Note: the PDK is modified. The flow below ran on IHP SG13G2 with a modified .lib file, in which the cells' delays, pin capacitances and power were randomly rescaled. The results are therefore not those of the original IHP SG13G2. The other PDK files (.lef, .gds, wire RC) are unchanged.

$ cat config.mk
export PLATFORM = ihp-sg13g2
export DESIGN_NAME = updater_flat
export DESIGN_NICKNAME = d
export VERILOG_FILES = /design/src/rtl/octree_pkg.sv /design/src/rtl/updater_if.sv /design/src/rtl/updater_addr_gen.sv /design/src/rtl/updater.sv /design/src/flat_wrapper.sv
export SDC_FILE = /design/constraint.sdc
export NUM_CORES = 1
export LEC_CHECK = 0
export BUFFER_PORTS_ARGS = -buffer_cell sg13g2_buf_2
export CORE_UTILIZATION = 45
export CTS_CLUSTER_DIAMETER = 80
export DETAILED_ROUTE_END_ITERATION = 8
export LIB_FILES = /design/modified/sg13g2_stdcell_typ_1p20V_25C.lib
export REMOVE_ABC_BUFFERS = 1
export SLEW_MARGIN = 0
export SYNTH_ARGS = -nofsm -noshare
export SYNTH_HDL_FRONTEND = slang
export SYNTH_SLANG_ARGS = --single-unit
$ cat constraint.sdc
create_clock -name clk -period 15.15 [get_ports clk]
set_input_delay 4.545 -clock clk [delete_from_list [all_inputs] [get_ports clk]]
set_output_delay 4.545 -clock clk [all_outputs]
set_load 0.005 [all_outputs]
$ cat src/rtl/octree_pkg.sv
// Shared octree parameters, derived memory map, FSM state encoding and child-index helper.
package octree_pkg;
    localparam int DIMENTION          = 3;
    localparam int DATA_WIDTH         = 16;
    localparam int CONTROL_WIDTH      = 3;
    localparam int SELECT_WIDTH       = 2;
    localparam int DATA_BUS_WIDTH     = 64;
    localparam int ADDR_BUS_WIDTH     = 64;
    localparam int FEATURE_LENTH      = 9;
    localparam int CHILDREN_NUM       = 8;
    localparam int LOG_CHILD_NUM      = 3;
    localparam int TREE_LEVEL         = 5;
    localparam int LOG_TREE_LEVEL     = 3;
    localparam int TREE_ADDR_START    = 4;
    localparam int FEATURE_START_ADDR = 4;
    localparam int ENCODE_ADDR_WIDTH  = LOG_CHILD_NUM * TREE_LEVEL + LOG_TREE_LEVEL;
    localparam int NODE_NUM           = (CHILDREN_NUM ** TREE_LEVEL - 1) / (CHILDREN_NUM - 1);
    localparam int FEATURE_BASE       = TREE_ADDR_START + NODE_NUM + FEATURE_START_ADDR;
    localparam int IDX_WIDTH          = 16;
    localparam int CNT_WIDTH          = $clog2(FEATURE_LENTH);

    typedef logic [IDX_WIDTH-1:0] idx_t;

    typedef enum logic [3:0] {
        IDLE, ADD_CAP, ADD_RD, ADD_WR, FEAT_WR, DEL_CLR, DEL_RD, DEL_WR, DONE
    } state_e;

    // Breadth-first numbering: child c of node i is 8i+1+c.
    function automatic idx_t child_index(input idx_t parent, input logic [LOG_CHILD_NUM-1:0] c);
        return (parent << LOG_CHILD_NUM) + idx_t'(c) + idx_t'(1);
    endfunction
endpackage

$ cat src/rtl/updater_if.sv
// Command strobes, feature stream and single-port SRAM bus of the anchor updater.
interface updater_if;
    import octree_pkg::*;

    logic                         add_anchor;
    logic                         del_anchor;
    logic                         add_done;
    logic                         del_done;
    logic [ENCODE_ADDR_WIDTH-1:0] pos_encode;
    logic [DATA_BUS_WIDTH-1:0]    feature_in;
    logic                         mem_sram_CEN;
    logic                         mem_sram_GWEN;
    logic [ADDR_BUS_WIDTH-1:0]    mem_sram_A;
    logic [DATA_BUS_WIDTH-1:0]    mem_sram_D;
    logic [DATA_BUS_WIDTH-1:0]    mem_sram_Q;

    modport master (
        output add_anchor, del_anchor, pos_encode, feature_in,
        input  add_done, del_done, mem_sram_CEN, mem_sram_GWEN, mem_sram_A, mem_sram_D, mem_sram_Q
    );

    modport slave (
        input  add_anchor, del_anchor, pos_encode, feature_in, mem_sram_Q,
        output add_done, del_done, mem_sram_CEN, mem_sram_GWEN, mem_sram_A, mem_sram_D
    );
endinterface

$ cat src/rtl/updater_addr_gen.sv
// Decodes a node path into per-level bitmap addresses and the node's feature base address.
module updater_addr_gen
    import octree_pkg::*;
(
    input  logic [ENCODE_ADDR_WIDTH-1:0] pos_i,
    output logic [LOG_TREE_LEVEL-1:0]    level_o,
    output logic [LOG_CHILD_NUM-1:0]     digit_o    [TREE_LEVEL],
    output logic [ADDR_BUS_WIDTH-1:0]    bmp_addr_o [TREE_LEVEL],
    output logic [ADDR_BUS_WIDTH-1:0]    feat_addr_o
);
    idx_t node_idx;

    assign level_o = pos_i[ENCODE_ADDR_WIDTH-1 -: LOG_TREE_LEVEL];

    for (genvar j = 0; j < TREE_LEVEL; j++) begin : g_digit
        assign digit_o[j] = pos_i[ENCODE_ADDR_WIDTH-LOG_TREE_LEVEL-1-j*LOG_CHILD_NUM -: LOG_CHILD_NUM];
    end

    // Walk root-down; entry j is the ancestor at level j, entry L the node itself.
    always_comb begin
        idx_t cur;
        cur      = '0;
        node_idx = '0;
        for (int j = 0; j < TREE_LEVEL; j++) begin
            bmp_addr_o[j] = ADDR_BUS_WIDTH'(TREE_ADDR_START) + ADDR_BUS_WIDTH'(cur);
            if (LOG_TREE_LEVEL'(j) == level_o) begin
                node_idx = cur;
            end
            cur = child_index(cur, digit_o[j]);
        end
    end

    assign feat_addr_o = ADDR_BUS_WIDTH'(FEATURE_BASE)
                       + ADDR_BUS_WIDTH'(node_idx) * ADDR_BUS_WIDTH'(FEATURE_LENTH);
endmodule

$ cat src/rtl/updater.sv
// Octree anchor add/delete engine over a single-port SRAM; 2 cycles per bitmap level, commands only in IDLE.
// UPDATER_FEATURE_CLEAR_EN: delete also zeroes the node's feature words before completing.
module updater
    import octree_pkg::*;
(
    input  logic     clk,
    input  logic     rst_n,
    updater_if.slave bus
);
`ifdef UPDATER_FEATURE_CLEAR_EN
    localparam state_e DEL_END = FEAT_WR;
`else
    localparam state_e DEL_END = DONE;
`endif

    state_e                       state_q, state_d;
    logic [ENCODE_ADDR_WIDTH-1:0] pos_q, pos_d;
    logic                         del_q, del_d;
    logic [CNT_WIDTH-1:0]         cnt_q, cnt_d;
    logic [LOG_TREE_LEVEL-1:0]    lvl_q, lvl_d;
    logic [DATA_BUS_WIDTH-1:0]    stage_q;
    logic [DATA_BUS_WIDTH-1:0]    fbuf_q [FEATURE_LENTH];
    logic [DATA_BUS_WIDTH-1:0]    fbuf_d [FEATURE_LENTH];

    logic [LOG_TREE_LEVEL-1:0]    level;
    logic [LOG_CHILD_NUM-1:0]     digit    [TREE_LEVEL];
    logic [ADDR_BUS_WIDTH-1:0]    bmp_addr [TREE_LEVEL];
    logic [ADDR_BUS_WIDTH-1:0]    feat_addr;
    logic [CHILDREN_NUM-1:0]      lvl_bit;
    logic [CHILDREN_NUM-1:0]      del_mask;
    logic                         last_cnt;

    logic                         cen, gwen;
    logic [ADDR_BUS_WIDTH-1:0]    addr;
    logic [DATA_BUS_WIDTH-1:0]    wdat;

    updater_addr_gen u_addr_gen (
        .pos_i       (pos_q),
        .level_o     (level),
        .digit_o     (digit),
        .bmp_addr_o  (bmp_addr),
        .feat_addr_o (feat_addr)
    );

    assign lvl_bit  = CHILDREN_NUM'(1) << digit[lvl_q];
    assign del_mask = bus.mem_sram_Q[CHILDREN_NUM-1:0] & ~lvl_bit;
    assign last_cnt = cnt_q == CNT_WIDTH'(FEATURE_LENTH - 1);

    always_comb begin
        state_d = state_q;
        pos_d   = pos_q;
        del_d   = del_q;
        cnt_d   = cnt_q;
        lvl_d   = lvl_q;
        fbuf_d  = fbuf_q;
        cen     = 1'b1;
        gwen    = 1'b1;
        addr    = '0;
        wdat    = '0;
        case (state_q)
            IDLE: begin
                if (bus.add_anchor || bus.del_anchor) begin
                    pos_d = bus.pos_encode;
                    del_d = !bus.add_anchor;
                    cnt_d = '0;
                    lvl_d = '0;
                    if (bus.pos_encode[ENCODE_ADDR_WIDTH-1 -: LOG_TREE_LEVEL] >= LOG_TREE_LEVEL'(TREE_LEVEL)) begin
                        state_d = DONE;
                    end else begin
                        state_d = bus.add_anchor ? ADD_CAP : DEL_CLR;
                    end
                end
            end
            // stage_q lags feature_in by one cycle, so slot 0 holds the accept-cycle word.
            ADD_CAP: begin
                fbuf_d[cnt_q] = stage_q;
                if (last_cnt) begin
                    cnt_d   = '0;
                    state_d = (level == '0) ? FEAT_WR : ADD_RD;
                end else begin
                    cnt_d = cnt_q + CNT_WIDTH'(1);
                end
            end
            ADD_RD: begin
                cen     = 1'b0;
                addr    = bmp_addr[lvl_q];
                state_d = ADD_WR;
            end
            ADD_WR: begin
                cen  = 1'b0;
                gwen = 1'b0;
                addr = bmp_addr[lvl_q];
                wdat = DATA_BUS_WIDTH'(bus.mem_sram_Q[CHILDREN_NUM-1:0] | lvl_bit);
                if (lvl_q == level - LOG_TREE_LEVEL'(1)) begin
                    state_d = FEAT_WR;
                end else begin
                    lvl_d   = lvl_q + LOG_TREE_LEVEL'(1);
                    state_d = ADD_RD;
                end
            end
            FEAT_WR: begin
                cen  = 1'b0;
                gwen = 1'b0;
                addr = feat_addr + ADDR_BUS_WIDTH'(cnt_q);
                wdat = del_q ? '0 : fbuf_q[cnt_q];
                if (last_cnt) begin
                    state_d = DONE;
                end else begin
                    cnt_d = cnt_q + CNT_WIDTH'(1);
                end
            end
            DEL_CLR: begin
                cen   = 1'b0;
                gwen  = 1'b0;
                addr  = bmp_addr[level];
                cnt_d = '0;
                if (level == '0) begin
                    state_d = DEL_END;
                end else begin
                    lvl_d   = level - LOG_TREE_LEVEL'(1);
                    state_d = DEL_RD;
                end
            end
            DEL_RD: begin
                cen     = 1'b0;
                addr    = bmp_addr[lvl_q];
                state_d = DEL_WR;
            end
            // An emptied non-root parent is pruned by climbing one more level.
            DEL_WR: begin
                cen  = 1'b0;
                gwen = 1'b0;
                addr = bmp_addr[lvl_q];
                wdat = DATA_BUS_WIDTH'(del_mask);
                if (del_mask == '0 && lvl_q != '0) begin
                    lvl_d   = lvl_q - LOG_TREE_LEVEL'(1);
                    state_d = DEL_RD;
                end else begin
                    state_d = DEL_END;
                end
            end
            DONE:    state_d = IDLE;
            default: state_d = IDLE;
        endcase
    end

    always_ff @(posedge clk or posedge rst_n) begin
        if (rst_n) begin
            state_q <= IDLE;
            pos_q   <= '0;
            del_q   <= 1'b0;
            cnt_q   <= '0;
            lvl_q   <= '0;
            stage_q <= '0;
            fbuf_q  <= '{default: '0};
        end else begin
            state_q <= state_d;
            pos_q   <= pos_d;
            del_q   <= del_d;
            cnt_q   <= cnt_d;
            lvl_q   <= lvl_d;
            stage_q <= bus.feature_in;
            fbuf_q  <= fbuf_d;
        end
    end

    assign bus.add_done      = (state_q == DONE) && !del_q;
    assign bus.del_done      = (state_q == DONE) && del_q;
    assign bus.mem_sram_CEN  = cen;
    assign bus.mem_sram_GWEN = gwen;
    assign bus.mem_sram_A    = addr;
    assign bus.mem_sram_D    = wdat;
endmodule

$ cat src/flat_wrapper.sv
// flat-port wrapper written by rule: the top's interface ports become plain ports
module updater_flat import octree_pkg::*;
  (clk, rst_n, bus_add_anchor, bus_del_anchor, bus_pos_encode, bus_feature_in, bus_mem_sram_Q, bus_add_done, bus_del_done, bus_mem_sram_CEN, bus_mem_sram_GWEN, bus_mem_sram_A, bus_mem_sram_D);
  updater_if bus_i ();
  input  logic clk;
  input  logic rst_n;
  input wire logic [$bits(bus_i.add_anchor)-1:0] bus_add_anchor;
  input wire logic [$bits(bus_i.del_anchor)-1:0] bus_del_anchor;
  input wire logic [$bits(bus_i.pos_encode)-1:0] bus_pos_encode;
  input wire logic [$bits(bus_i.feature_in)-1:0] bus_feature_in;
  input wire logic [$bits(bus_i.mem_sram_Q)-1:0] bus_mem_sram_Q;
  output wire logic [$bits(bus_i.add_done)-1:0] bus_add_done;
  output wire logic [$bits(bus_i.del_done)-1:0] bus_del_done;
  output wire logic [$bits(bus_i.mem_sram_CEN)-1:0] bus_mem_sram_CEN;
  output wire logic [$bits(bus_i.mem_sram_GWEN)-1:0] bus_mem_sram_GWEN;
  output wire logic [$bits(bus_i.mem_sram_A)-1:0] bus_mem_sram_A;
  output wire logic [$bits(bus_i.mem_sram_D)-1:0] bus_mem_sram_D;
  assign bus_i.add_anchor = bus_add_anchor;
  assign bus_i.del_anchor = bus_del_anchor;
  assign bus_i.pos_encode = bus_pos_encode;
  assign bus_i.feature_in = bus_feature_in;
  assign bus_i.mem_sram_Q = bus_mem_sram_Q;
  assign bus_add_done = bus_i.add_done;
  assign bus_del_done = bus_i.del_done;
  assign bus_mem_sram_CEN = bus_i.mem_sram_CEN;
  assign bus_mem_sram_GWEN = bus_i.mem_sram_GWEN;
  assign bus_mem_sram_A = bus_i.mem_sram_A;
  assign bus_mem_sram_D = bus_i.mem_sram_D;
  updater u_core (.clk(clk), .rst_n(rst_n), .bus(bus_i));
endmodule
$ cat ihp-sg13g2_excerpts/config.mk
# Some lines of ihp-sg13g2/config.mk
# The design's config.mk overrides what is set with ?=.
export DONT_USE_CELLS += \
sg13g2_lgcp_1 \
sg13g2_sighold \
sg13g2_slgcp_1 \
sg13g2_dfrbp_2
export IO_PLACER_V ?= Metal2
export IO_PLACER_H ?= Metal3
export CORE_MARGIN ?= 17.5
export PLACE_DENSITY ?= 0.65
export MIN_ROUTING_LAYER    ?= Metal2
export MAX_ROUTING_LAYER    ?= Metal5
$ cat ihp-sg13g2_excerpts/tech.lef
# Some lines of ihp-sg13g2/lef/sg13g2_tech.lef
LAYER Metal2
  TYPE ROUTING ;
  DIRECTION VERTICAL ;
  PITCH 0.48 ;
  WIDTH 0.20 ;
END Metal2
LAYER Metal3
  TYPE ROUTING ;
  DIRECTION HORIZONTAL ;
  PITCH 0.42 ;
  WIDTH 0.20 ;
END Metal3
LAYER Metal4
  TYPE ROUTING ;
  DIRECTION VERTICAL ;
  PITCH 0.48 ;
  WIDTH 0.20 ;
END Metal4
LAYER Metal5
  TYPE ROUTING ;
  DIRECTION HORIZONTAL ;
  PITCH 0.42 ;
  WIDTH 0.20 ;
END Metal5
# Some lines of ihp-sg13g2/lef/sg13g2_stdcell.lef
SITE CoreSite
  CLASS CORE ;
  SIZE 0.48 BY 3.78 ;
END CoreSite
$ cat ihp-sg13g2_excerpts/setRC.tcl
# Some lines of ihp-sg13g2/setRC.tcl
# kohm/um and pF/um, for estimates until the routed wires are extracted.
set_layer_rc -layer Metal2 -resistance 2.53519E-03 -capacitance 1.69121E-04
set_layer_rc -layer Metal3 -resistance 1.54329E-03 -capacitance 1.82832E-04
set_layer_rc -layer Metal4 -resistance 6.31424E-04 -capacitance 1.66454E-04
set_layer_rc -layer Metal5 -resistance 6.84051E-04 -capacitance 8.57431E-05
set_wire_rc -signal -resistance 2.07259E-03 -capacitance 1.73072E-04
set_wire_rc -clock -resistance 2.48603E-03 -capacitance 1.44812E-04
$ cat ihp-sg13g2_excerpts/modified/cells.lib
/* modified .lib: these are not the original PDK's values */
/* An excerpt, not the whole library; the values are the modified ones that the flow read. Cells:
   for some kinds of gate, the type with the most total area after synthesis of run 1. Some cells of
   the worst setup path after synthesis of run 1 are included. Delay tables are given for some arcs
   of that path, cut to the rows and columns near its slews and loads. Where several tables fit an
   arc's edges, the slowest sets its delay; tables that set no delay on this path are left out.
   Further tables are examples, with their first few index points only. Everything else is left out.
   */
/* /design/modified/sg13g2_stdcell_typ_1p20V_25C.lib (modified) */
library (sg13g2_stdcell_typ_1p20V_25C) {
  delay_model : table_lookup;
  capacitive_load_unit (1,pf);
  leakage_power_unit : "1pW";
  time_unit : "1ns";
  voltage_unit : "1V";
  nom_voltage : 1.2;
  power_lut_template (POWER_7x7ds1) {
    variable_1 : input_transition_time;
    variable_2 : total_output_net_capacitance;
  }
  lu_table_template (TIMING_DELAY_7x7ds1) {
    variable_1 : input_net_transition;
    variable_2 : total_output_net_capacitance;
  }
  power_lut_template (passive_POWER_7x1ds1) {
    variable_1 : input_transition_time;
  }
  cell (sg13g2_a21oi_1) {
    area : 9.072;
    cell_leakage_power : 80.1339;
    pin (Y) {
      direction : "output";
      function : "!((A1*A2)+B1)";
      max_capacitance : 0.3;
      timing () {
        related_pin : "B1";
        timing_sense : negative_unate;
        timing_type : combinational;
        when : "(A1 * !A2)";
        cell_fall (TIMING_DELAY_7x7ds1) {
          index_1 ("0.0186, 0.0966");
          index_2 ("0.001, 0.0234");
          values ( \
            "0.0142471, 0.047586", \
            "0.028191, 0.0771347" \
          );
        }
      }
    }
    pin (A1) {
      direction : "input";
      capacitance : 0.00301392;
    }
    pin (A2) {
      direction : "input";
      capacitance : 0.00304949;
    }
    pin (B1) {
      direction : "input";
      capacitance : 0.00287829;
    }
  }
  cell (sg13g2_and2_1) {
    area : 9.072;
    cell_leakage_power : 59.1723;
    pin (X) {
      direction : "output";
      function : "(A*B)";
      max_capacitance : 0.3;
      timing () {
        related_pin : "A";
        timing_sense : positive_unate;
        timing_type : combinational;
        cell_rise (TIMING_DELAY_7x7ds1) {
          index_1 ("0.0186, 0.0966, 0.174");
          index_2 ("0.001, 0.0234, 0.039");
          values ( \
            "0.0576788, 0.117521, 0.155543", \
            "0.0856839, 0.146373, 0.184329", \
            "0.104062, 0.16547, 0.203622" \
          );
        }
      }
    }
    pin (A) {
      direction : "input";
      capacitance : 0.00233916;
    }
    pin (B) {
      direction : "input";
      capacitance : 0.00233323;
    }
  }
  cell (sg13g2_buf_1) {
    area : 7.2576;
    cell_leakage_power : 51.849;
    pin (X) {
      direction : "output";
      function : "A";
      max_capacitance : 0.3;
      timing () {
        related_pin : "A";
        timing_sense : positive_unate;
        timing_type : combinational;
        cell_rise (TIMING_DELAY_7x7ds1) {
          index_1 ("0.0186, 0.0966");
          index_2 ("0.001, 0.0234");
          values ( \
            "0.0362817, 0.08418", \
            "0.0605712, 0.108936" \
          );
        }
      }
      internal_power () {
        related_pin : "A";
        rise_power (POWER_7x7ds1) {
          index_1 ("0.0186, 0.0966");
          index_2 ("0.001, 0.0234, 0.039");
          values ( \
            "0.00914307, 0.00979907, 0.00978222", \
            "0.00870888, 0.00924658, 0.00936946" \
          );
        }
      }
    }
    pin (A) {
      direction : "input";
      capacitance : 0.00278397;
    }
  }
  cell (sg13g2_dfrbpq_1) {
    area : 48.9888;
    cell_leakage_power : 183.786;
    pin (Q) {
      direction : "output";
      function : "IQ";
      max_capacitance : 0.3;
      timing () {
        related_pin : "CLK";
        timing_sense : non_unate;
        timing_type : rising_edge;
        cell_rise (TIMING_DELAY_7x7ds1) {
          index_1 ("0.0186, 0.0966, 0.174");
          index_2 ("0.001, 0.0234");
          values ( \
            "0.117234, 0.166167", \
            "0.145412, 0.194776", \
            "0.164664, 0.213938" \
          );
        }
      }
    }
    pin (CLK) {
      direction : "input";
      capacitance : 0.00227114;
      internal_power () {
        rise_power (passive_POWER_7x1ds1) {
          index_1 ("0.0186, 0.0966");
          values ( \
            "0.0175644, 0.0169502" \
          );
        }
      }
    }
    pin (D) {
      direction : "input";
      capacitance : 0.00116409;
    }
    pin (RESET_B) {
      direction : "input";
      capacitance : 0.00417106;
    }
    ff (IQ,IQN) {
      clear : "RESET_B'";
      clocked_on : "CLK";
      next_state : "D";
    }
  }
  cell (sg13g2_inv_1) {
    area : 5.4432;
    cell_leakage_power : 49.1425;
    pin (Y) {
      direction : "output";
      function : "!(A)";
      max_capacitance : 0.3;
      timing () {
        related_pin : "A";
        timing_sense : negative_unate;
        timing_type : combinational;
        cell_fall (TIMING_DELAY_7x7ds1) {
          index_1 ("0.0186, 0.0966");
          index_2 ("0.001, 0.0234");
          values ( \
            "0.0165036, 0.059883", \
            "0.0329379, 0.0978155" \
          );
        }
      }
    }
    pin (A) {
      direction : "input";
      capacitance : 0.00306817;
    }
  }
  cell (sg13g2_mux2_1) {
    area : 18.144;
    cell_leakage_power : 167.511;
    pin (X) {
      direction : "output";
      function : "(!S*A0)+(S*A1)";
      max_capacitance : 0.3;
      timing () {
        related_pin : "A0";
        timing_sense : positive_unate;
        timing_type : combinational;
        cell_rise (TIMING_DELAY_7x7ds1) {
          index_1 ("0.0186, 0.0966, 0.174");
          index_2 ("0.001, 0.0234");
          values ( \
            "0.0715415, 0.135491", \
            "0.103701, 0.167952", \
            "0.125585, 0.190644" \
          );
        }
      }
      internal_power () {
        related_pin : "S";
        rise_power (POWER_7x7ds1) {
          index_1 ("0.0186, 0.0966, 0.174");
          index_2 ("0.001, 0.0234, 0.039");
          values ( \
            "0.0108014, 0.0112543, 0.011287", \
            "0.0106927, 0.0111226, 0.0111921", \
            "0.0106555, 0.0110012, 0.0110745" \
          );
        }
      }
    }
    pin (A0) {
      direction : "input";
      capacitance : 0.00294738;
    }
    pin (A1) {
      direction : "input";
      capacitance : 0.00305769;
    }
    pin (S) {
      direction : "input";
      capacitance : 0.00535333;
    }
  }
  cell (sg13g2_nand2_1) {
    area : 7.2576;
    cell_leakage_power : 38.1854;
    pin (Y) {
      direction : "output";
      function : "!(A*B)";
      max_capacitance : 0.3;
      timing () {
        related_pin : "A";
        timing_sense : negative_unate;
        timing_type : combinational;
        cell_rise (TIMING_DELAY_7x7ds1) {
          index_1 ("0.0186, 0.0966, 0.174");
          index_2 ("0.001, 0.0234, 0.039");
          values ( \
            "0.0197647, 0.0755685, 0.113184", \
            "0.0380239, 0.112676, 0.151633", \
            "0.047136, 0.142078, 0.185688" \
          );
        }
      }
    }
    pin (A) {
      direction : "input";
      capacitance : 0.00352083;
    }
    pin (B) {
      direction : "input";
      capacitance : 0.00363331;
    }
  }
  cell (sg13g2_nor2_1) {
    area : 7.2576;
    cell_leakage_power : 61.3634;
    pin (Y) {
      direction : "output";
      function : "!(A+B)";
      max_capacitance : 0.3;
      timing () {
        related_pin : "A";
        timing_sense : negative_unate;
        timing_type : combinational;
        cell_rise (TIMING_DELAY_7x7ds1) {
          index_1 ("0.0186, 0.0966");
          index_2 ("0.001, 0.0234");
          values ( \
            "0.0335583, 0.138334", \
            "0.0524885, 0.163232" \
          );
        }
      }
    }
    pin (A) {
      direction : "input";
      capacitance : 0.00322312;
    }
    pin (B) {
      direction : "input";
      capacitance : 0.0030942;
    }
  }
  cell (sg13g2_o21ai_1) {
    area : 9.072;
    cell_leakage_power : 54.4552;
    pin (Y) {
      direction : "output";
      function : "!((A1+A2)*B1)";
      max_capacitance : 0.3;
      timing () {
        related_pin : "A2";
        timing_sense : negative_unate;
        timing_type : combinational;
        cell_rise (TIMING_DELAY_7x7ds1) {
          index_1 ("0.0186, 0.0966");
          index_2 ("0.001, 0.0234");
          values ( \
            "0.0374296, 0.138473", \
            "0.0562543, 0.161275" \
          );
        }
      }
    }
    pin (A1) {
      direction : "input";
      capacitance : 0.00377614;
    }
    pin (A2) {
      direction : "input";
      capacitance : 0.00374147;
    }
    pin (B1) {
      direction : "input";
      capacitance : 0.00359479;
    }
  }
  cell (sg13g2_or2_1) {
    area : 9.072;
    cell_leakage_power : 72.3838;
    pin (X) {
      direction : "output";
      function : "(A+B)";
      max_capacitance : 0.3;
      timing () {
        related_pin : "A";
        timing_sense : positive_unate;
        timing_type : combinational;
        cell_rise (TIMING_DELAY_7x7ds1) {
          index_1 ("0.0186, 0.0966, 0.174");
          index_2 ("0.001, 0.0234");
          values ( \
            "0.0479117, 0.10399", \
            "0.0795008, 0.136024", \
            "0.0998725, 0.157134" \
          );
        }
      }
    }
    pin (A) {
      direction : "input";
      capacitance : 0.00241938;
    }
    pin (B) {
      direction : "input";
      capacitance : 0.00225118;
    }
  }
  cell (sg13g2_tielo) {
    area : 7.2576;
    cell_leakage_power : 23.1392;
    pin (L_LO) {
      direction : "output";
      function : "0";
    }
  }
  cell (sg13g2_xnor2_1) {
    area : 14.5152;
    cell_leakage_power : 140.232;
    pin (Y) {
      direction : "output";
      function : "!(A^B)";
      max_capacitance : 0.3;
      timing () {
        related_pin : "A";
        timing_sense : non_unate;
        timing_type : combinational;
        cell_rise (TIMING_DELAY_7x7ds1) {
          index_1 ("0.0186, 0.0966");
          index_2 ("0.001, 0.0234");
          values ( \
            "0.0435169, 0.149132", \
            "0.0655502, 0.174866" \
          );
        }
      }
    }
    pin (A) {
      direction : "input";
      capacitance : 0.00579044;
    }
    pin (B) {
      direction : "input";
      capacitance : 0.00524096;
    }
  }
}
# results with the modified .lib
# ---- Cells and area after synthesis of run 1, for the excerpt's cell types
# lib_cell n area_um2
set synth_cell_usage {}
lappend synth_cell_usage {dfrbpq_1 670 32822.5}
lappend synth_cell_usage {mux2_1 597 10832.0}
lappend synth_cell_usage {buf_1 302 2191.8}
lappend synth_cell_usage {nor2_1 191 1386.2}
lappend synth_cell_usage {a21oi_1 110 997.9}
lappend synth_cell_usage {o21ai_1 87 789.3}
lappend synth_cell_usage {xnor2_1 53 769.3}
lappend synth_cell_usage {nand2_1 100 725.8}
lappend synth_cell_usage {and2_1 28 254.0}
lappend synth_cell_usage {inv_1 31 168.7}
lappend synth_cell_usage {or2_1 11 99.8}
lappend synth_cell_usage {tielo 1 7.3}
lappend synth_cell_usage {{other types (23)} 422 8248.5}
lappend synth_cell_usage {total 2603 59293.0}

# ---- Slew, load and delay along the worst setup path after synthesis of run 1
# OpenSTA, ideal clock, no wires.
dict set report synth_path_start {
  kind {input to output}
  port_arrival_ns 4.5450
}
# lib_cell arc edge_in_out input_transition_ns fanout output_load_pF cell_delay_ns out_arrival_ns
set synth_path_arcs {}
lappend synth_path_arcs {inv_1 {A -> Y} {rise -> fall} 0.0000 2 0.0067 0.0224 4.5674}
lappend synth_path_arcs {nor2_1 {A -> Y} {fall -> rise} 0.0195 2 0.0069 0.0614 4.6287}
lappend synth_path_arcs {a21oi_1 {B1 -> Y} {rise -> fall} 0.0617 1 0.0035 0.0267 4.6554}
lappend synth_path_arcs {o21ai_1 {A2 -> Y} {fall -> rise} 0.0361 1 0.0050 0.0598 4.7153}
dict set report synth_path_end {
  arrival_ns 4.7153
  required_ns 10.6050
  path_slack_ns 5.8897
}

# results with the modified .lib
==> results of run 1 <==
[registers in the layout, summed over array words and instances (netlist names)]
register and cells:
u_core.fbuf_q 576, u_core.stage_q 64, u_core.pos_q 18, u_core.cnt_q 4, u_core.state_q 4, u_core.lvl_q 3, u_core.del_q 1
[worst max path at each step]
stage,end,start,slack [ns],cells after the start
after global routing,bus_mem_sram_D[3],bus_mem_sram_Q[3],5.52,5
after floorplan,u_core.cnt_q[0],rst_n,3.10,1
after global placement,bus_mem_sram_D[3],bus_mem_sram_Q[3],5.55,5
final,bus_mem_sram_D[3],bus_mem_sram_Q[3],5.57,5
after CTS,bus_mem_sram_D[3],bus_mem_sram_Q[3],5.55,5
after detailed placement,bus_mem_sram_D[3],bus_mem_sram_Q[3],5.55,5
[critical path, cell delays in order]
cell      delay [ns]
buf_2           0.05
mux2_1          0.09
nand2b_1        0.16
o21ai_1         0.10
buf_2           0.09
[per-layer routing]
| metal | vias up | share of wire | track usage | routed length (um) |
|---|---|---|---|---|
| Metal1 | 10600 | - | - | - |
| Metal2 | 10500 | 0.52 | 0.230 | 61800 |
| Metal3 | 407 | 0.46 | 0.161 | 55300 |
| Metal4 | 6 | 0.019 | 0.000767 | 2270 |
| Metal5 | - | 0.00042 | 0 | 50 |
[power groups by stage]
stage	Combinational (mW)	Clock, mW	Sequential [mW]
2_1_floorplan	1.87	0	5.26
3_3_place_gp	2.12	0	5.09
3_5_place_dp	2.15	0	5.11
4_1_cts	2.16	2.29	5.10
5_1_grt	2.31	2.35	5.13
6_report	2.16	2.28	5.09
[synth_stat cells]
master    number  area, sq um
a21o_1         8          102
a21oi_1      110          998
a21oi_2        3         43.5
a221oi_1      17          247
a22oi_1       90          976
and2_1        28          254
and3_1        10          127
and4_1         5         72.6
buf_1        302         2190
buf_2         28          254
buf_4          7          102
buf_8          3         70.8
dfrbpq_1     670        32800
inv_1         31          169
inv_2          2         14.5
mux2_1       597        10800
mux4_1       131         4990
nand2_1      100          726
nand2_2        1         10.9
nand2b_1      16          145
nand3_1       26          236
nand3b_1      10          127
nand4_1        9         98.0
nor2_1       191         1390
nor2_2         2         21.8
nor2b_1       10         90.7
nor3_1        18          163
nor4_1         6         65.3
nor4_2         1         21.8
o21ai_1       87          789
or2_1         11         99.8
or3_1          4         50.8
tielo          1         7.26
xnor2_1       53          769
xor2_1        15          218
[cell families (layout without fill, tap and decap cells)]
kind of cell	count (synthesis)	in the layout	synth area share
mux	728	728	0.267
compound gates	315	315	0.0532
simple gates	448	448	0.0623
xor+xnor	68	68	0.0166
buf+inv	373	730	0.0472
flops	670	670	0.554
other cells	1	48	0.000122
[through the flow]
step	setup slack, ns	hold slack [ns]	total power, mW	instance area, sq um
finish	5.57	0.229	9.54	66700
floorplan	3.10	0.202	7.13	57000
global route	5.52	0.249	9.79	66700
global placement	5.55	0.216	7.21	61600
CTS	5.55	0.224	9.54	66700
detailed placement	5.55	0.221	7.26	61600
[cell type report]
class,count,area (sq um)
multi-input combinational,1559,23700
sequential,670,32800
timing repair buffer,581,4540
inverter,33,183
tie,48,348
clock inverter,2,18.1
fill,6711,63400
clock buffer,114,5130
==> results.toml, run 1 <==
[outcome]
status = "finished, violations left"
violations = "max-fanout violations"

[yosys]
syn_inst = 2603
avgSynthCellArea_sq_um = 22.8
ys_ff_latch = 670
ys_types = 35
ys.warnings.count = 1
ys_seq_area_frac = 0.554
synth_area_sq_mm = 0.0593

[final_layout]
final_common_cell = "dfrbpq_1"
final_core_util = 0.513
drive_gt1_frac = 0.100
antennaDiodeCount = 0
final_cell_mix = "670 x dfrbpq_1, 597 x mux2_1, 405 x buf_1"
stdcell_count = 3007
fin_nets = 3145
area_delta_synth_final_pct = 12.5

[floorplanning]
coreArea_sq_mm = 0.130
die_x_um = 398
ios = 282
fp.dieArea_sq_mm = 0.158
initial_core_util = 0.456
die_h_um = 398
rows = 95
taps = 0

[power]
p_int_mw = 7.89
ir_drop_mv = 4.12
pwr-share-comb = 0.227
clkPwrFrac = 0.239
p_per_area_mw_per_mm2 = 143
swShare = 0.173
power.leakage_nw = 1870
p_sw_mw = 1.65
seq_power_share = 0.534

[drt]
drc_errors = 0
vias = 21500
vias_per_cell = 7.16
wire_per_inst_um = 39.7
drt-pass1-iter-count = 5
initialDrtViolationCount = 1073
antenna_left = 0
drt_wl_total_mm = 119

[sta]
clock.fmax_mhz = 104
drv_fanout = 1
relSlewSlack = 0.829
grt_setup_unrepaired = "no"
post-route-period-util = 0.632
maxSlewViolCount = 0
setup_viol = 0
period_minus_slack_ns = 9.58
setup_tns_ns = 0
tightest_slew_ns = 0.428
fin_skew_ns = 0.0121
report.final.hold_viol_count = 0

[clock_network]
cts_setup_buffers = 0
clockBufferDepth = 3
tritoncts = "done"
cts_max_level = 4
clock_sink_count = 670
cts_made_buffers = 102
cts_resized = 0
cts.clk_slew.worst_paths_ns = 0.02
root_buffer = "buf_16"
holdBufCountCts = 0
clk_latency_ns = 0.26

[global_route]
antenna_found_initial = 0
grt_max_degree = 17
gr-usage-all-layers = 0.0965
grt_pass1_vias = 23400
grt.overflow.total = 0
grt_pass1_wl_mm = 180

[worst_hold_path]
hold_end = "u_core.del_q"
whs_path_depth = 2
min_from = "u_core.del_q"
worst_hold_path_type = "flop to flop"

[placed_design]
gp_congestion = 0.505
dp.cells = 2891
port_buffers = 177
hpwl_mm = 89.3

[critical_path]
end_kind = "primary output"
critPathLaunchType = "input port"
rr_worst_depth = 10
reg2reg_slack_ns = 12.84
cp_data_arrival_time_ns = 5.03
cp_max_fo = 2
worst_r2r_endpoint = "u_core.fbuf_q[506]"
r2r_start = "u_core.cnt_q[1]"
required_ns = 10.61
crit_type = "input port to primary output"

[run]
cap_viol_max_count = 0
Note: power is estimated with default switching activity, not from simulation.
==> inputs of run 2 (changes only) <==
==> constraint.sdc (replaced) <==
create_clock -name clk -period 8.92 [get_ports clk]
set_input_delay 2.676 -clock clk [delete_from_list [all_inputs] [get_ports clk]]
set_output_delay 2.676 -clock clk [all_outputs]
set_load 0.005 [all_outputs]
# results with the modified .lib
==> results.toml, run 2 (same netlist as run 1, synthesis figures left out) <==
[power]
p_per_area_mw_per_mm2 = 243
seq_power_share = 0.534
ir_drop_mv = 4.90
power.leakage_nw = 1870
p_int_mw = 13.4
swShare = 0.172
p_sw_mw = 2.79
pwr-share-comb = 0.226
clkPwrFrac = 0.240

[critical_path]
end_kind = "primary output"
critPathLaunchType = "input port"
r2r_start = "u_core.cnt_q[2]"
reg2reg_slack_ns = 6.73
crit_start = "bus_mem_sram_Q[3]"
required_ns = 6.24
cp_data_arrival_time_ns = 3.17
critPathCapture = "bus_mem_sram_D[3]"
cp_max_fo = 2
worst_r2r_endpoint = "u_core.fbuf_q[231]"
crit_type = "input port to primary output"
rr_worst_depth = 10

[global_route]
grt_max_degree = 17
grt_pass1_wl_mm = 180
grt_pass1_vias = 23400
antenna_found_initial = 0
grt.overflow.total = 0
gr-usage-all-layers = 0.0964

[sta]
fin_skew_ns = 0.0134
drv_fanout = 1
maxSlewViolCount = 0
setup_viol = 0
clock.fmax_mhz = 171
setup_tns_ns = 0
report.final.hold_viol_count = 0
post-route-period-util = 0.655
grt_setup_unrepaired = "no"
relSlewSlack = 0.822
period_minus_slack_ns = 5.84
tightest_slew_ns = 0.445

[clock_network]
cts_setup_buffers = 0
clock_sink_count = 670
clockBufferDepth = 3
holdBufCountCts = 0
cts.clk_slew.worst_paths_ns = 0.02
cts_resized = 0
root_buffer = "buf_16"
tritoncts = "done"
clk_latency_ns = 0.26
cts_made_buffers = 103
cts_max_level = 4

[drt]
drc_errors = 0
vias = 21500
wl_metal2_mm = 61.4
wl_metal4_mm = 2.21
drt_wl_total_mm = 119
antenna_left = 0
drt-pass1-iter-count = 5
wire_per_inst_um = 39.7
wl_metal3_mm = 55.3
initialDrtViolationCount = 1279
vias_per_cell = 7.16

[floorplanning]
die_x_um = 398
rows = 95
ios = 282
coreArea_sq_mm = 0.130
initial_core_util = 0.456
fp.dieArea_sq_mm = 0.158
taps = 0
die_h_um = 398

[final_layout]
final_cell_mix = "670 x dfrbpq_1, 597 x mux2_1, 396 x buf_1"
final_common_cell = "dfrbpq_1"
fin_nets = 3138
largest_reg_flops = 576
area_delta_synth_final_pct = 12.5
antennaDiodeCount = 0
final_core_util = 0.512
drive_gt1_frac = 0.101
stdcell_count = 3000
regMostFlops = "u_core.fbuf_q"
reg_top3 = "u_core.fbuf_q (576), u_core.stage_q (64), u_core.pos_q (18)"

[outcome]
status = "finished, violations left"
violations = "max-fanout violations"

[placed_design]
dp.cells = 2883
gp_congestion = 0.508
hpwl_mm = 88.7
port_buffers = 177

[worst_hold_path]
worst_hold_path_type = "flop to flop"

[run]
cap_viol_max_count = 0
-- run 2: cell types whose count changed in the layout (fill, tap and decap cells not counted), sizes merged --
cell  delta
buf      -7
-- run 2: cell type report --
type | count | area [sq um]
flip-flops and latches | 670 | 32800
inverters | 33 | 183
repair buffers | 573 | 4480
multi-input cells | 1559 | 23700
clock inverters | 2 | 21.8
clock buffers | 115 | 5160
fillers | 6748 | 63500
tie cells | 48 | 348
-- run 2: worst min-delay path by stage --
stage / from / to / cells after the start
after floorplan: u_core.del_q / u_core.del_q / 2
after global placement: u_core.del_q / u_core.del_q / 2
after detailed placement: u_core.del_q / u_core.del_q / 2
after CTS: u_core.del_q / u_core.del_q / 2
after global routing: u_core.stage_q[21] / u_core.fbuf_q[21] / 1
final: u_core.del_q / u_core.del_q / 2
-- run 2: per-layer routing --
layer,global-route usage,share of wire
Metal2,0.230,0.52
Metal3,0.161,0.46
Metal4,0.000450,0.019
Metal5,0,0.0010
-- run 2: worst max-delay path, cell delays in order --
cell and delay (ns):
buf_2 0.05, mux2_1 0.08, nand2b_1 0.15, o21ai_1 0.11, buf_2 0.09
-- run 2: power by group through the flow --
stage	Clock (mW)	Sequential, mW	Combinational [mW]
2_1_floorplan	0	8.93	3.18
3_5_place_dp	0	8.69	3.64
3_3_place_gp	0	8.65	3.58
4_1_cts	3.90	8.65	3.66
6_report	3.89	8.65	3.66
5_1_grt	4.01	8.71	3.93
-- run 2: stage by stage --
| step | instance area (sq um) | hold slack, ns | worst slack [ns] | total power [mW] |
|---|---|---|---|---|
| 2_1_floorplan | 57000 | 0.202 | -1.26 | 12.1 |
| 3_3_place_gp | 61500 | 0.215 | 3.06 | 12.2 |
| 3_5_place_dp | 61500 | 0.224 | 3.06 | 12.3 |
| 4_1_cts | 66700 | 0.228 | 3.06 | 16.2 |
| 5_1_grt | 66700 | 0.223 | 3.04 | 16.7 |
| 6_report | 66700 | 0.227 | 3.08 | 16.2 |
==> inputs of run 3 (changes only) <==
--- a/config.mk
+++ b/config.mk
@@ -5,11 +5,13 @@
 export SDC_FILE = /design/constraint.sdc
 export NUM_CORES = 1
 export LEC_CHECK = 0
+export ABC_AREA = 1
 export BUFFER_PORTS_ARGS = -buffer_cell sg13g2_buf_2
 export CORE_UTILIZATION = 45
 export CTS_CLUSTER_DIAMETER = 80
 export DETAILED_ROUTE_END_ITERATION = 8
 export LIB_FILES = /design/modified/sg13g2_stdcell_typ_1p20V_25C.lib
+export PLACE_DENSITY = 0.65
 export REMOVE_ABC_BUFFERS = 1
 export SLEW_MARGIN = 0
 export SYNTH_ARGS = -nofsm -noshare
==> constraint.sdc (replaced) <==
create_clock -name clk -period 5.7 [get_ports clk]
set_input_delay 1.71 -clock clk [delete_from_list [all_inputs] [get_ports clk]]
set_output_delay 1.71 -clock clk [all_outputs]
set_load 0.005 [all_outputs]
# results with the modified .lib
==> results.toml, run 3 <==
[clock_network]
cts_made_buffers = 103
clock_sink_count = 670
root_buffer = "buf_16"
cts_setup_buffers = 0
cts_max_level = 4
clk_latency_ns = 0.27
cts_resized = 0
tritoncts = "done"
cts.clk_slew.worst_paths_ns = 0.02
holdBufCountCts = 0
clockBufferDepth = 3

[final_layout]
final_common_cell = "dfrbpq_1"
fin_nets = 4000
regMostFlops = "u_core.fbuf_q"
final_core_util = 0.518
area_delta_synth_final_pct = 14.5
final_cell_mix = "670 x dfrbpq_1, 479 x buf_1, 453 x a21oi_1"
reg_top3 = "u_core.fbuf_q (576), u_core.stage_q (64), u_core.pos_q (18)"
drive_gt1_frac = 0.0890
largest_reg_flops = 576
postLayoutCellArea_sq_mm = 0.0642
antennaDiodeCount = 0
stdcell_count = 3864

[floorplanning]
taps = 0
initial_core_util = 0.453
fp.dieArea_sq_mm = 0.151
ios = 282
die_x_um = 388
rows = 93
die_h_um = 388
coreArea_sq_mm = 0.124

[power]
power.leakage_nw = 1710
swShare = 0.181
p_per_area_mw_per_mm2 = 379
power_mw = 24.4
pwr-share-comb = 0.173
p_sw_mw = 4.42
seq_power_share = 0.578
clkPwrFrac = 0.249
p_int_mw = 19.9
ir_drop_mv = 20.4

[drt]
vias_per_cell = 6.55
drt-pass1-iter-count = 5
wire_per_inst_um = 29.6
drt_wl_total_mm = 115
drc_errors = 0
initialDrtViolationCount = 1188
vias = 25300
antenna_left = 0

[yosys]
syn_inst = 3355
avgSynthCellArea_sq_um = 16.7
yosysTopAreaCell = "dfrbpq_1"
synth_area_leaders = "dfrbpq_1 59%, a21oi_1 7.3%, a22oi_1 6.8%"
ys_seq_area_frac = 0.585
ys_ff_latch = 670
synth_top_area_share = 0.585
synth_most_common_cell = "dfrbpq_1"
synth_ff_type = "dfrbpq_1"
ys.warnings.count = 1
synth_common_cells = "670 x dfrbpq_1, 453 x a21oi_1, 429 x nor2_1, 402 x nand2_1, 351 x a22oi_1"
ys_types = 33
synth_area_sq_mm = 0.0561

[critical_path]
critPathLaunchType = "flop"
cp_data_arrival_time_ns = 2.24
r2r_start = "u_core.cnt_q[2]"
crit_type = "flop to primary output"
crit_start = "u_core.pos_q[9]"
end_kind = "primary output"
cp_max_fo = 8
required_ns = 3.99

[sta]
setup_viol = 0
clock.fmax_mhz = 253
grt_setup_unrepaired = "no"
period_minus_slack_ns = 3.95
setup_ws_ns = 1.75
drv_fanout = 1
tightest_slew_ns = 0.649
setup_tns_ns = 0
maxSlewViolCount = 0
report.final.hold_viol_count = 0
fin_skew_ns = 0.0226
post-route-period-util = 0.693
relSlewSlack = 0.741
fin_worst_hold_slack_ns = 0.197

[global_route]
gr-usage-all-layers = 0.0974
grt.overflow.total = 0
grt_pass1_wl_mm = 178
grt_pass1_vias = 26400
antenna_found_initial = 0
grt_max_degree = 17

[worst_hold_path]
worst_hold_path_type = "flop to flop"
min_from = "u_core.stage_q[26]"

[placed_design]
placed_cell_area_sq_mm = 0.0590
port_buffers = 177
place_ws_ns = 1.80
gp_congestion = 0.493
dp.cells = 3745
hpwl_mm = 88.0

[run]
cap_viol_max_count = 0

[outcome]
violations = "max-fanout violations"
status = "finished, violations left"
==> run 3: critical path: stages, from the launching register on <==
cell	delay, ns
dfrbpq_1	0.23
nand3_1	0.20
xnor2_1	0.25
xnor2_1	0.16
a221oi_1	0.29
nand2_1	0.12
nand2b_1	0.06
xnor2_1	0.08
nor2_1	0.05
nand2b_1	0.10
nor2_1	0.07
a21oi_2	0.07
o21ai_1	0.10
nand3_1	0.08
a21oi_1	0.05
buf_2	0.06
==> run 3: kinds of logic (layout without fill, tap and decap cells) <==
family | after synthesis | count (layout) | share of synthesized area
compound gates | 1196 | 1196 | 0.211
xor+xnor | 47 | 47 | 0.0122
buf+inv | 495 | 957 | 0.0620
flops | 670 | 670 | 0.585
mux | 6 | 6 | 0.00194
other cells | 1 | 48 | 0.000129
simple gates | 940 | 940 | 0.127
==> run 3: power by group through the flow <==
stage	sequential (mW)	clock (mW)	combinational [mW]
4_1_cts	14.1	6.08	4.21
3_3_place_gp	14.1	0	4.12
2_1_floorplan	14.3	0	3.00
3_5_place_dp	14.1	0	4.20
6_report	14.1	6.06	4.23
5_1_grt	14.2	6.25	4.70
==> run 3: path summary, 6_finish.rpt <==
kind                            cells after the start                  to  slack, ns
worst min-delay path                                2   u_core.fbuf_q[26]       0.20
max in group asynchronous                           9  u_core.stage_q[25]       2.92
worst max-delay path                               15  bus_mem_sram_A[15]       1.75
worst min register to register                      2   u_core.fbuf_q[26]       0.20
worst max register to register                     14   u_core.fbuf_q[82]       2.92
min in group asynchronous                           2   u_core.fbuf_q[61]       1.66
==> run 3: layout make-up <==
| type | instances | area (sq um) |
|---|---|---|
| clock buffers | 115 | 5140 |
| repair buffers | 654 | 5070 |
| clock inverters | 4 | 36.3 |
| tie cells | 48 | 348 |
| flip-flops and latches | 670 | 32800 |
| multi-input cells | 2189 | 19800 |
| fillers | 6893 | 59600 |
| inverters | 184 | 1030 |
==> run 3: routing by layer <==
layer | global-route usage | wire length, um | up-vias
Metal5 | 0 | 9 | -
Metal4 | 0.000832 | 2350 | 3
Metal3 | 0.167 | 53600 | 412
Metal2 | 0.226 | 58600 | 11900
Metal1 | - | - | 13000
